===== src/rtl/bcd_display_ctrl_pkg.sv =====
// Shared types and constants for the BCD display controller.
// Imported by the interface, the top and the digit scanner.
package bcd_ctrl_pkg;

    localparam int DIGITS = 4;
    localparam int DATA_W = 32;
    localparam int CNT_W  = 5;

    localparam logic [3:0] BLANK_CODE = 4'hF;

    typedef enum logic [1:0] {
        IDLE,
        SHIFT,
        COMMIT
    } state_t;

    // Double-dabble correction: add 3 to every nibble >= 5.
    function automatic logic [15:0] add3(input logic [15:0] b);
        logic [15:0] r;
        for (int i = 0; i < DIGITS; i++) begin
            r[i*4 +: 4] = (b[i*4 +: 4] >= 4'd5) ? b[i*4 +: 4] + 4'd3
                                                : b[i*4 +: 4];
        end
        return r;
    endfunction

endpackage


===== src/rtl/bcd_display_ctrl_if.sv =====
// Conversion request/result bundle for bcd_display_ctrl.
// master issues load/data; slave returns busy/done and the digits.
interface bcd_display_ctrl_if;
    import bcd_ctrl_pkg::*;

    logic              load;
    logic [DATA_W-1:0] data;
    logic              busy;
    logic              done;
    logic [3:0]        data3;
    logic [3:0]        data2;
    logic [3:0]        data1;
    logic [3:0]        data0;

    modport master (
        output load,
        output data,
        input  busy,
        input  done,
        input  data3,
        input  data2,
        input  data1,
        input  data0
    );

    modport slave (
        input  load,
        input  data,
        output busy,
        output done,
        output data3,
        output data2,
        output data1,
        output data0
    );

endinterface


===== src/rtl/bcd_display_ctrl_digit_scan.sv =====
// Seven-segment digit multiplexer: prescaler, slot index, blanking.
// Leading-zero blanking is compiled in with BCD_BLANK_LEAD_ZERO_EN.
module digit_scan
    import bcd_ctrl_pkg::*;
#(
    parameter int SCAN_DIV = 50000
) (
    input  logic       in_clk,
    input  logic       rst,
    input  logic [3:0] data3,
    input  logic [3:0] data2,
    input  logic [3:0] data1,
    input  logic [3:0] data0,
    output logic [3:0] digit_sel,
    output logic [3:0] digit_bcd
);

    localparam int PW = $clog2(SCAN_DIV);
    localparam logic [PW-1:0] TC = PW'(SCAN_DIV - 1);

    logic [PW-1:0] pre;
    logic [1:0]    idx;
    logic [1:0]    idx_n;
    logic          tc;
    logic [3:0]    dig [DIGITS];
    logic [3:0]    blank;
    logic [3:0]    sel_n;
    logic [3:0]    bcd_n;

    assign dig[0] = data0;
    assign dig[1] = data1;
    assign dig[2] = data2;
    assign dig[3] = data3;

    assign tc    = (pre == TC);
    assign idx_n = tc ? idx + 2'd1 : idx;

    always_comb begin
        blank = 4'b0000;
`ifdef BCD_BLANK_LEAD_ZERO_EN
        // Units digit is never blanked so a zero result still shows "0".
        blank[3] = (data3 == 4'd0);
        blank[2] = blank[3] && (data2 == 4'd0);
        blank[1] = blank[2] && (data1 == 4'd0);
`endif
    end

    always_comb begin
        sel_n = ~(4'b0001 << idx_n);
        bcd_n = dig[idx_n];
        if (blank[idx_n]) begin
            sel_n = 4'b1111;
            bcd_n = BLANK_CODE;
        end
    end

    // Outputs follow the next index so they move on the same edge as it.
    always_ff @(posedge in_clk or negedge rst) begin
        if (!rst) begin
            pre       <= '0;
            idx       <= 2'd0;
            digit_sel <= 4'b1110;
            digit_bcd <= 4'd0;
        end else begin
            pre       <= tc ? '0 : pre + 1'b1;
            idx       <= idx_n;
            digit_sel <= sel_n;
            digit_bcd <= bcd_n;
        end
    end

endmodule


===== src/rtl/bcd_display_ctrl.sv =====
// Binary-to-BCD (mod 10000) iterative converter with display scan.
// Optional BCD_BLANK_LEAD_ZERO_EN enables leading-zero blanking.
module bcd_display_ctrl
    import bcd_ctrl_pkg::*;
#(
    parameter int SCAN_DIV = 50000
) (
    input  logic               in_clk,
    input  logic               rst,
    bcd_display_ctrl_if.slave  bus,
    output logic [3:0]         digit_sel,
    output logic [3:0]         digit_bcd
);

    state_t            state;
    state_t            state_n;
    logic [DATA_W-1:0] bin;
    logic [15:0]       bcd;
    logic [15:0]       corr;
    logic [CNT_W-1:0]  cnt;
    logic              start;
    logic              step;
    logic              commit;
    logic              done_q;
    logic [3:0]        d3, d2, d1, d0;

    always_ff @(posedge in_clk or negedge rst) begin
        if (!rst) state <= IDLE;
        else      state <= state_n;
    end

    always_comb begin
        state_n = state;
        unique case (state)
            IDLE:    if (bus.load) state_n = SHIFT;
            SHIFT:   if (cnt == CNT_W'(DATA_W - 1)) state_n = COMMIT;
            COMMIT:  state_n = IDLE;
            default: state_n = IDLE;
        endcase
    end

    always_comb begin
        start  = (state == IDLE) && bus.load;
        step   = (state == SHIFT);
        commit = (state == COMMIT);
    end

    assign corr = add3(bcd);

    // Carry out of the thousands nibble is dropped: result is mod 10000.
    always_ff @(posedge in_clk or negedge rst) begin
        if (!rst) begin
            bin    <= '0;
            bcd    <= '0;
            cnt    <= '0;
            done_q <= 1'b0;
            d3     <= 4'd0;
            d2     <= 4'd0;
            d1     <= 4'd0;
            d0     <= 4'd0;
        end else begin
            done_q <= commit;
            if (start) begin
                bin <= bus.data;
                bcd <= '0;
                cnt <= '0;
            end else if (step) begin
                bcd <= {corr[14:0], bin[DATA_W-1]};
                bin <= {bin[DATA_W-2:0], 1'b0};
                cnt <= cnt + 1'b1;
            end
            if (commit) begin
                d3 <= bcd[15:12];
                d2 <= bcd[11:8];
                d1 <= bcd[7:4];
                d0 <= bcd[3:0];
            end
        end
    end

    assign bus.busy  = (state != IDLE);
    assign bus.done  = done_q;
    assign bus.data3 = d3;
    assign bus.data2 = d2;
    assign bus.data1 = d1;
    assign bus.data0 = d0;

    digit_scan #(
        .SCAN_DIV (SCAN_DIV)
    ) u_scan (
        .in_clk    (in_clk),
        .rst       (rst),
        .data3     (d3),
        .data2     (d2),
        .data1     (d1),
        .data0     (d0),
        .digit_sel (digit_sel),
        .digit_bcd (digit_bcd)
    );

endmodule


===== src/flat_wrapper.sv =====
// flat-port wrapper written by rule: the top's interface ports become plain ports
module bcd_display_ctrl_flat import bcd_ctrl_pkg::*;
#(
    parameter int SCAN_DIV = 50000
)
  (in_clk, rst, digit_sel, digit_bcd, bus_load, bus_data, bus_busy, bus_done, bus_data3, bus_data2, bus_data1, bus_data0);
  bcd_display_ctrl_if bus_i ();
  input  logic in_clk;
  input  logic rst;
  output logic [3:0] digit_sel;
  output logic [3:0] digit_bcd;
  input wire logic [$bits(bus_i.load)-1:0] bus_load;
  input wire logic [$bits(bus_i.data)-1:0] bus_data;
  output wire logic [$bits(bus_i.busy)-1:0] bus_busy;
  output wire logic [$bits(bus_i.done)-1:0] bus_done;
  output wire logic [$bits(bus_i.data3)-1:0] bus_data3;
  output wire logic [$bits(bus_i.data2)-1:0] bus_data2;
  output wire logic [$bits(bus_i.data1)-1:0] bus_data1;
  output wire logic [$bits(bus_i.data0)-1:0] bus_data0;
  assign bus_i.load = bus_load;
  assign bus_i.data = bus_data;
  assign bus_busy = bus_i.busy;
  assign bus_done = bus_i.done;
  assign bus_data3 = bus_i.data3;
  assign bus_data2 = bus_i.data2;
  assign bus_data1 = bus_i.data1;
  assign bus_data0 = bus_i.data0;
  bcd_display_ctrl #(.SCAN_DIV(SCAN_DIV)) u_core (.in_clk(in_clk), .rst(rst), .bus(bus_i), .digit_sel(digit_sel), .digit_bcd(digit_bcd));
endmodule

===== config.mk =====
export PLATFORM = ihp-sg13g2
export DESIGN_NAME = bcd_display_ctrl_flat
export DESIGN_NICKNAME = d
export VERILOG_FILES = /design/src/rtl/bcd_display_ctrl_pkg.sv /design/src/rtl/bcd_display_ctrl_if.sv /design/src/rtl/bcd_display_ctrl_digit_scan.sv /design/src/rtl/bcd_display_ctrl.sv /design/src/flat_wrapper.sv
export SDC_FILE = /design/constraint.sdc
export NUM_CORES = 1
export LEC_CHECK = 0
export BUFFER_PORTS_ARGS = -buffer_cell sg13g2_buf_2
export CAP_MARGIN = 20
export CELL_PAD_IN_SITES_DETAIL_PLACEMENT = 1
export CELL_PAD_IN_SITES_GLOBAL_PLACEMENT = 1
export CORE_UTILIZATION = 42
export DETAILED_ROUTE_END_ITERATION = 8
export PLACE_DENSITY = 0.89
export SLEW_MARGIN = 40
export SYNTH_ARGS = -nofsm -noshare
export SYNTH_HDL_FRONTEND = slang
export SYNTH_SLANG_ARGS = --single-unit

===== constraint.sdc =====
create_clock -name in_clk -period 1.3 [get_ports in_clk]
set_input_delay 0.13 -clock in_clk [delete_from_list [all_inputs] [get_ports in_clk]]
set_output_delay 0.13 -clock in_clk [all_outputs]
set_load 0.05 [all_outputs]

Word level (Yosys, flattened, before mapping)
Index checks and enable logic that the tools add are counted.
{"block": "op_classes", "eq_ne": 6, "bitwise_logic": 2, "n_reduce_logical": 5, "shifts": 1, "n_lt_le_gt_ge": 6, "div": 0, "addsub": 7, "mul": 0, "mux": 22}
{"op": "$mux W32", "count": 2}
{"op": "$mux W16", "count": 3}
{"op": "$mux W4", "count": 7}
{"op": "$add A16 B1 Y16 const B", "count": 1}
{"op": "$eq A16 B16 Y1 const B", "count": 1}
{"op": "$ge A4 B3 Y1 const B", "count": 4}
{"op": "$add A4 B2 Y4 const B", "count": 3}
{"op": "$mux W5", "count": 2}
{"op": "$bmux W4 S2", "count": 1}
{"op": "$mux W2", "count": 3}
{"op": "$add A5 B1 Y5 const B", "count": 1}
{"op": "$eq A5 B5 Y1 const B", "count": 1}
{"op": "$ne A2 B2 Y1 const B", "count": 2}
{"op": "$not A4 Y4", "count": 1}
{"op": "$pmux W2 S2", "count": 1}
{"op": "$reduce_bool A2 Y1", "count": 2}
{"op": "$shl A1 B2 Y4 const A", "count": 1}
{"op": "$add A3 B2 Y3 const B", "count": 1}
{"op": "$ge A3 B3 Y1 const B", "count": 1}
{"op": "$lt A2 B3 Y1 const B", "count": 1}
{"op": "$mux W3", "count": 1}
{"op": "$not A2 Y3", "count": 1}
{"op": "$add A2 B1 Y2 const B", "count": 1}
{"op": "$bmux W1 S2", "count": 1}
{"op": "other kinds (6)", "count": 6}
{"block": "word_totals", "mem_bits_rw": 0, "n_memories": 0, "in_bits": 35, "latch_bits": 0, "output_inout_bits": 26, "wordCells": 62, "register_bits": 98, "rom_bits": 0}

Logic depth before layout (Yosys ltp)
{"block": "logic_depth", "ltp_word": 7, "ltp_mapped": 9, "depth_no_buf": 5}

Hierarchy
A second synthesis with hierarchy kept.
{"block": "hier_totals", "hier_cells": 467, "area_unflattened_um2": 8587.0}
{"module": "bcd_display_ctrl", "cells_per_inst": 324, "instances": 1, "area_per_inst_um2": 6030.5, "seq_area_each_um2": 3527.2}
{"module": "digit_scan", "cells_per_inst": 143, "instances": 1, "area_per_inst_um2": 2556.5, "seq_area_each_um2": 1273.7}

Worst setup path after synthesis
OpenSTA, ideal clock, no wires.
{"block": "synth_path", "path_type": "reg2reg", "start": "reg u_core.u_scan.pre[0]", "end": "reg u_core.u_scan.digit_sel[1]", "path_stages_with_launch": 9, "setup_time_ns": 0.124, "path_buffers": 3, "setup_slack_ns": 0.086, "required_ns": 1.176, "t_arrival_ns": 1.090, "period_less_slack_ns": 1.214, "path_cell_list": "dfrbpq_1 -> nand4_1 -> nor4_2 -> buf_8 -> and2_2 -> buf_8 -> buf_16 -> xnor2_1 -> nor2_1"}
{"block": "synth_via", "elab_chain_cells": 5, "elab_cells_between_ends": 7, "classes_between": "eq/ne: 1; shift: 1; mux: 4; bitwise: 1"}
{"element": "start: declaration", "line_no": "bcd_display_ctrl_digit_scan.sv:21", "source": "logic [PW-1:0] pre;"}
{"element": "start signal: assignment", "line_no": "bcd_display_ctrl_digit_scan.sv:65", "source": "pre <= tc ? '0 : pre + 1'b1;"}
{"element": "$eq A16 B16 Y1 (*)", "line_no": "bcd_display_ctrl_digit_scan.sv:35", "source": "assign tc = (pre == TC);"}
{"element": "$mux W2 (*)", "line_no": "bcd_display_ctrl_digit_scan.sv:36", "source": "assign idx_n = tc ? idx + 2'd1 : idx;"}
{"element": "$bmux W1 S2 or $shl A1 B2 Y4 (tied branches)", "line_no": "bcd_display_ctrl_digit_scan.sv:51, bcd_display_ctrl_digit_scan.sv:49"}
{"element": "$mux W1 (not written as such) or $not A4 Y4 (tied branches)", "line_no": "bcd_display_ctrl_digit_scan.sv:51, bcd_display_ctrl_digit_scan.sv:49"}
{"element": "$mux W4 (*)", "line_no": "bcd_display_ctrl_digit_scan.sv:51", "source": "if (blank[idx_n]) begin"}
{"element": "end signal: assignment", "line_no": "bcd_display_ctrl_digit_scan.sv:67", "source": "digit_sel <= sel_n;"}
{"element": "end: declaration", "line_no": "bcd_display_ctrl_digit_scan.sv:14", "source": "output logic [3:0] digit_sel,"}
Mark *: on every way between the ends. The rest lies on a longest branch, timed or not. The select of a mux whose other input is x is not followed.
A chain may end at the register's enable or synchronous reset.

Worst setup path in the final report
{"block": "layout_path", "start": "reg u_core.u_scan.pre[1]", "end": "reg u_core.u_scan.digit_bcd[0]"}
{"block": "layout_via", "elab_chain_cells": 7, "elab_cells_between_ends": 9, "classes_between": "eq/ne: 1; mux: 7; bitwise: 1"}
{"element": "$eq A16 B16 Y1 (*)", "line_no": "bcd_display_ctrl_digit_scan.sv:35"}
{"element": "$mux W2 (*)", "line_no": "bcd_display_ctrl_digit_scan.sv:36"}
{"element": "$not A2 Y3 (not written as such)", "line_no": "bcd_display_ctrl_digit_scan.sv:50", "source": "bcd_n = dig[idx_n];"}
{"element": "$bmux W4 S2", "line_no": "bcd_display_ctrl_digit_scan.sv:50"}
{"element": "$mux W4 (not written as such) (2 in series)", "line_no": "bcd_display_ctrl_digit_scan.sv:50"}
{"element": "$mux W4 (*)", "line_no": "bcd_display_ctrl_digit_scan.sv:51"}
{"element": "named net u_core.u_scan.bcd_n[0]", "line_no": "bcd_display_ctrl_digit_scan.sv:28", "source": "logic [3:0] bcd_n;"}
{"element": "end signal: assignment", "line_no": "bcd_display_ctrl_digit_scan.sv:68", "source": "digit_bcd <= bcd_n;"}
{"element": "end: declaration", "line_no": "bcd_display_ctrl_digit_scan.sv:15", "source": "output logic [3:0] digit_bcd"}
The timed path passes the listed nets; every way through them passes the cells marked *. The select of a mux whose other input is x is not followed.

==> impl_metrics.yaml <==
yosys:
  synth-seq-cells: 98
  yosysTopAreaCellShare_pct: 57.44
  yosys-top-cells-area: "dfrbpq_1 57%, nand2_1 7.6%, mux2_1 5.2%"
  syn_area_per_cell_um2: 18.21
  yosysSeqAreaShare_pct: 57.44
  synth_area_um2: 8359
  syn_nets: 494
  synth_cell_type_count: 30
  synth_cells: 459
  ys_warn_count: 1
  yosys.area.top_type: "dfrbpq_1"
finish:
  stdcell_count: 585
  fill_cells: 1265
  design_area_um2: 9970
  layout_commonest_cell: "dfrbpq_1"
  final_cell_mix: "97 x dfrbpq_1, 88 x nand2_1, 81 x buf_2"
  fin_nets: 608
  diodes: 0
  area_delta_synth_final_pct: 19.28
  drive_gt1_share_pct: 17.78
sta:
  clock.fmax_ghz: 0.8212
  setup_slack_ns: 0.08224
  finClkSkew_ns: 0.007744
  whs_ns: 0.01993
  hold_viol: 0
  drv_slew: 0
  relSlewSlack_pct: 86.53
  drv_fanout: 1
  tightest_slew_ns: 0.3378
  report.final.setup_viol: 0
  layout_min_cycle_time_ns: 1.218
  fin_crit_sh_pct: 93.67
critical_path:
  endpoint: "u_core.u_scan.digit_bcd[0]$_DFF_PN0_"
  critPathRequiredTime_ns: 1.47
  r2r_cells: 7
  cp_slowest_cell: "dfrbpq_1"
  r2r-start: "u_core.u_scan.pre[1]$_DFF_PN0_"
  path_max_fanout: 8
  worstSetupPathType: "register to register"
  critical_path.endpoint_type: "register"
  critPathArrivalTime_ns: 1.38
  critPathMaxStageDelay_ns: 0.22
  crit_chain: "nand4_1 -> buf_2 -> nor4_2 -> buf_2 -> a21oi_1 -> o21ai_1 -> nand4_1"
  r2r_end: "u_core.u_scan.digit_bcd[0]$_DFF_PN0_"
  startpoint: "u_core.u_scan.pre[1]$_DFF_PN0_"
  r2r_slack_ns: 0.08
  cp-start-kind: "register"
status:
  violations: "fanout limit"
  status: "complete, but fails checks"
worst_hold_path:
  hold_path_class: "primary input to register"
clocking:
  cts_buffers: 17
  cts_tree: "done"
  path_clk_slew_ns: 0.03
  clk_path_buf_depth: 2
  ctsHtreeMaxLevel: 4
  cts_root_buf: "buf_8"
  clk_latency_ns: 0.30
  numClockSinks: 98
route:
  drc: 0
  metal2_length_um: 9142
  wl_metal3_um: 7276
  metal4_length_um: 210
  vias: 3714
  ant_nets: 0
  drtIter0Drc: 250
  routedWlPerCell_um: 28.44
  via_per_inst: 6.349
  drt_wl_total_um: 16640
  first_pass_iters: 4
die:
  rows: 36
  num_io_pins: 61
  taps: 0
  die_h_um: 176.1
  core_um2: 19140
  dieArea_um2: 31000
  fp.dieW_um: 176.1
  start_util_pct: 43.68
pwr:
  finalPower_mw: 10.26
  max-vdd-ir-drop_mv: 24.10
  leakage_nw: 576.4
  power_density_nw_per_um2: 1029
flow_run:
  drv_cap: 0
placed_design:
  routabilityCongestion: 0.5185
  dp_hpwl_um: 11990
  placed_cells: 542
  port_buffers: 60
  pre_cts_slack_ns: -0.02229
  place_area_um2: 8989
global_route:
  grt_max_degree: 17
  first_global_vias: 3890
  grt_overflow: 0
  grt_pass1_wl_um: 26230
  track_usage_pct: 7.329
  antenna_found_initial: 0
-- layer usage --
layer   share of wire, %  vias up  track usage [%]
Metal1                 -     1886                -
Metal2                55     1771            18.92
Metal3                44       53            11.14
Metal4               1.3        4           0.1312
Metal5             0.036        -                0
-- timing repair --
| item | in CTS | in global routing |
|---|---|---|
| gates resized for setup | 1 | 6 |
| setup buffers | 0 | 6 |
| hold endpoints to repair | 0 | 6 |
| hold buffers | 0 | 6 |
| setup endpoints to repair | 5 | 21 |
| pin swaps | 1 | 1 |
-- kinds of logic (layout without fill, tap and decap cells) --
kind of cell / count (synthesis) / count (layout) / share of synthesized area, %
mux: 25 / 25 / 5.449
simple gates: 187 / 187 / 18.87
compound gates: 81 / 81 / 9.645
flops: 98 / 98 / 57.44
buf+inv: 48 / 174 / 5.123
xor+xnor: 20 / 20 / 3.474
-- through the flow --
step / setup TNS, ns / util, %
finish: 0 / 52.10
global route: -0.006928 / 52.10
CTS: 0 / 51.29
detailed placement: -0.08285 / 46.97
global placement: 0 / 46.97
floorplan: 0 / -
-- worst max-delay path, delay by kind of cell, from the launching register on --
kind / cells / cell delay (ns)
and+or+nand+nor: 3 / 0.37
buffers and inverters: 2 / 0.28
DFF: 1 / 0.22
AOI/OAI and AO/OA: 2 / 0.22
-- flip-flops by register name (all words and copies together) (netlist names), 5 cells and up --
register / count
u_core.cnt: 5
u_core.bcd: 16
u_core.bin: 32
u_core.u_scan.pre: 16
-- worst min path at each step --
| stage | startpoint | to | slack [ns] | cells past startpoint |
|---|---|---|---|---|
| after global routing | bus_data[17] | u_core.bin[17]$_DFFE_PN0P_ | 0.001 | 3 |
| after global placement | u_core.bin[8]$_DFFE_PN0P_ | u_core.bin[8]$_DFFE_PN0P_ | 0.28 | 2 |
| after CTS | bus_data[0] | u_core.bin[0]$_DFFE_PN0P_ | 0.007 | 3 |
| final | bus_data[17] | u_core.bin[17]$_DFFE_PN0P_ | 0.02 | 3 |
| after floorplan | rst | u_core.bcd[0]$_DFFE_PN0P_ | 0.23 | 0 |
| after detailed placement | u_core.bin[21]$_DFFE_PN0P_ | u_core.bin[21]$_DFFE_PN0P_ | 0.28 | 2 |
-- synth_stat cells, drive strengths merged --
cell / n
a21oi: 10
inv: 15
buf: 33
mux2: 25
xor2: 11
or2: 6
and3: 2
and2: 3
nand2b: 17
nor4: 3
nor3: 2
nand2: 89
xnor2: 9
a22oi: 36
nor2: 24
nand3b: 1
nor2b: 4
and4: 5
o21ai: 33
dfrbpq: 98
nand4: 8
a21o: 2
nand3: 23
-- cell type report --
| type | instances | area [um^2] | area share [%] |
|---|---|---|---|
| Clock buffer | 17 | 749.3 | 7.516 |
| Clock inverter | 14 | 76.20 | 0.7643 |
| Inverter | 15 | 81.65 | 0.8189 |
| Multi-Input combinational cell | 313 | 3130 | 31.39 |
| Sequential cell | 98 | 4803 | 48.17 |
| Timing Repair Buffer | 128 | 1130 | 11.34 |
-- power by group --
part | internal [mW] | total, mW | switching (mW)
registers | 5.17 | 5.60 | 0.427
clock network | 1.87 | 2.81 | 0.931
logic | 0.752 | 1.86 | 1.10
No activity file was read; power rests on OpenSTA's default activity.
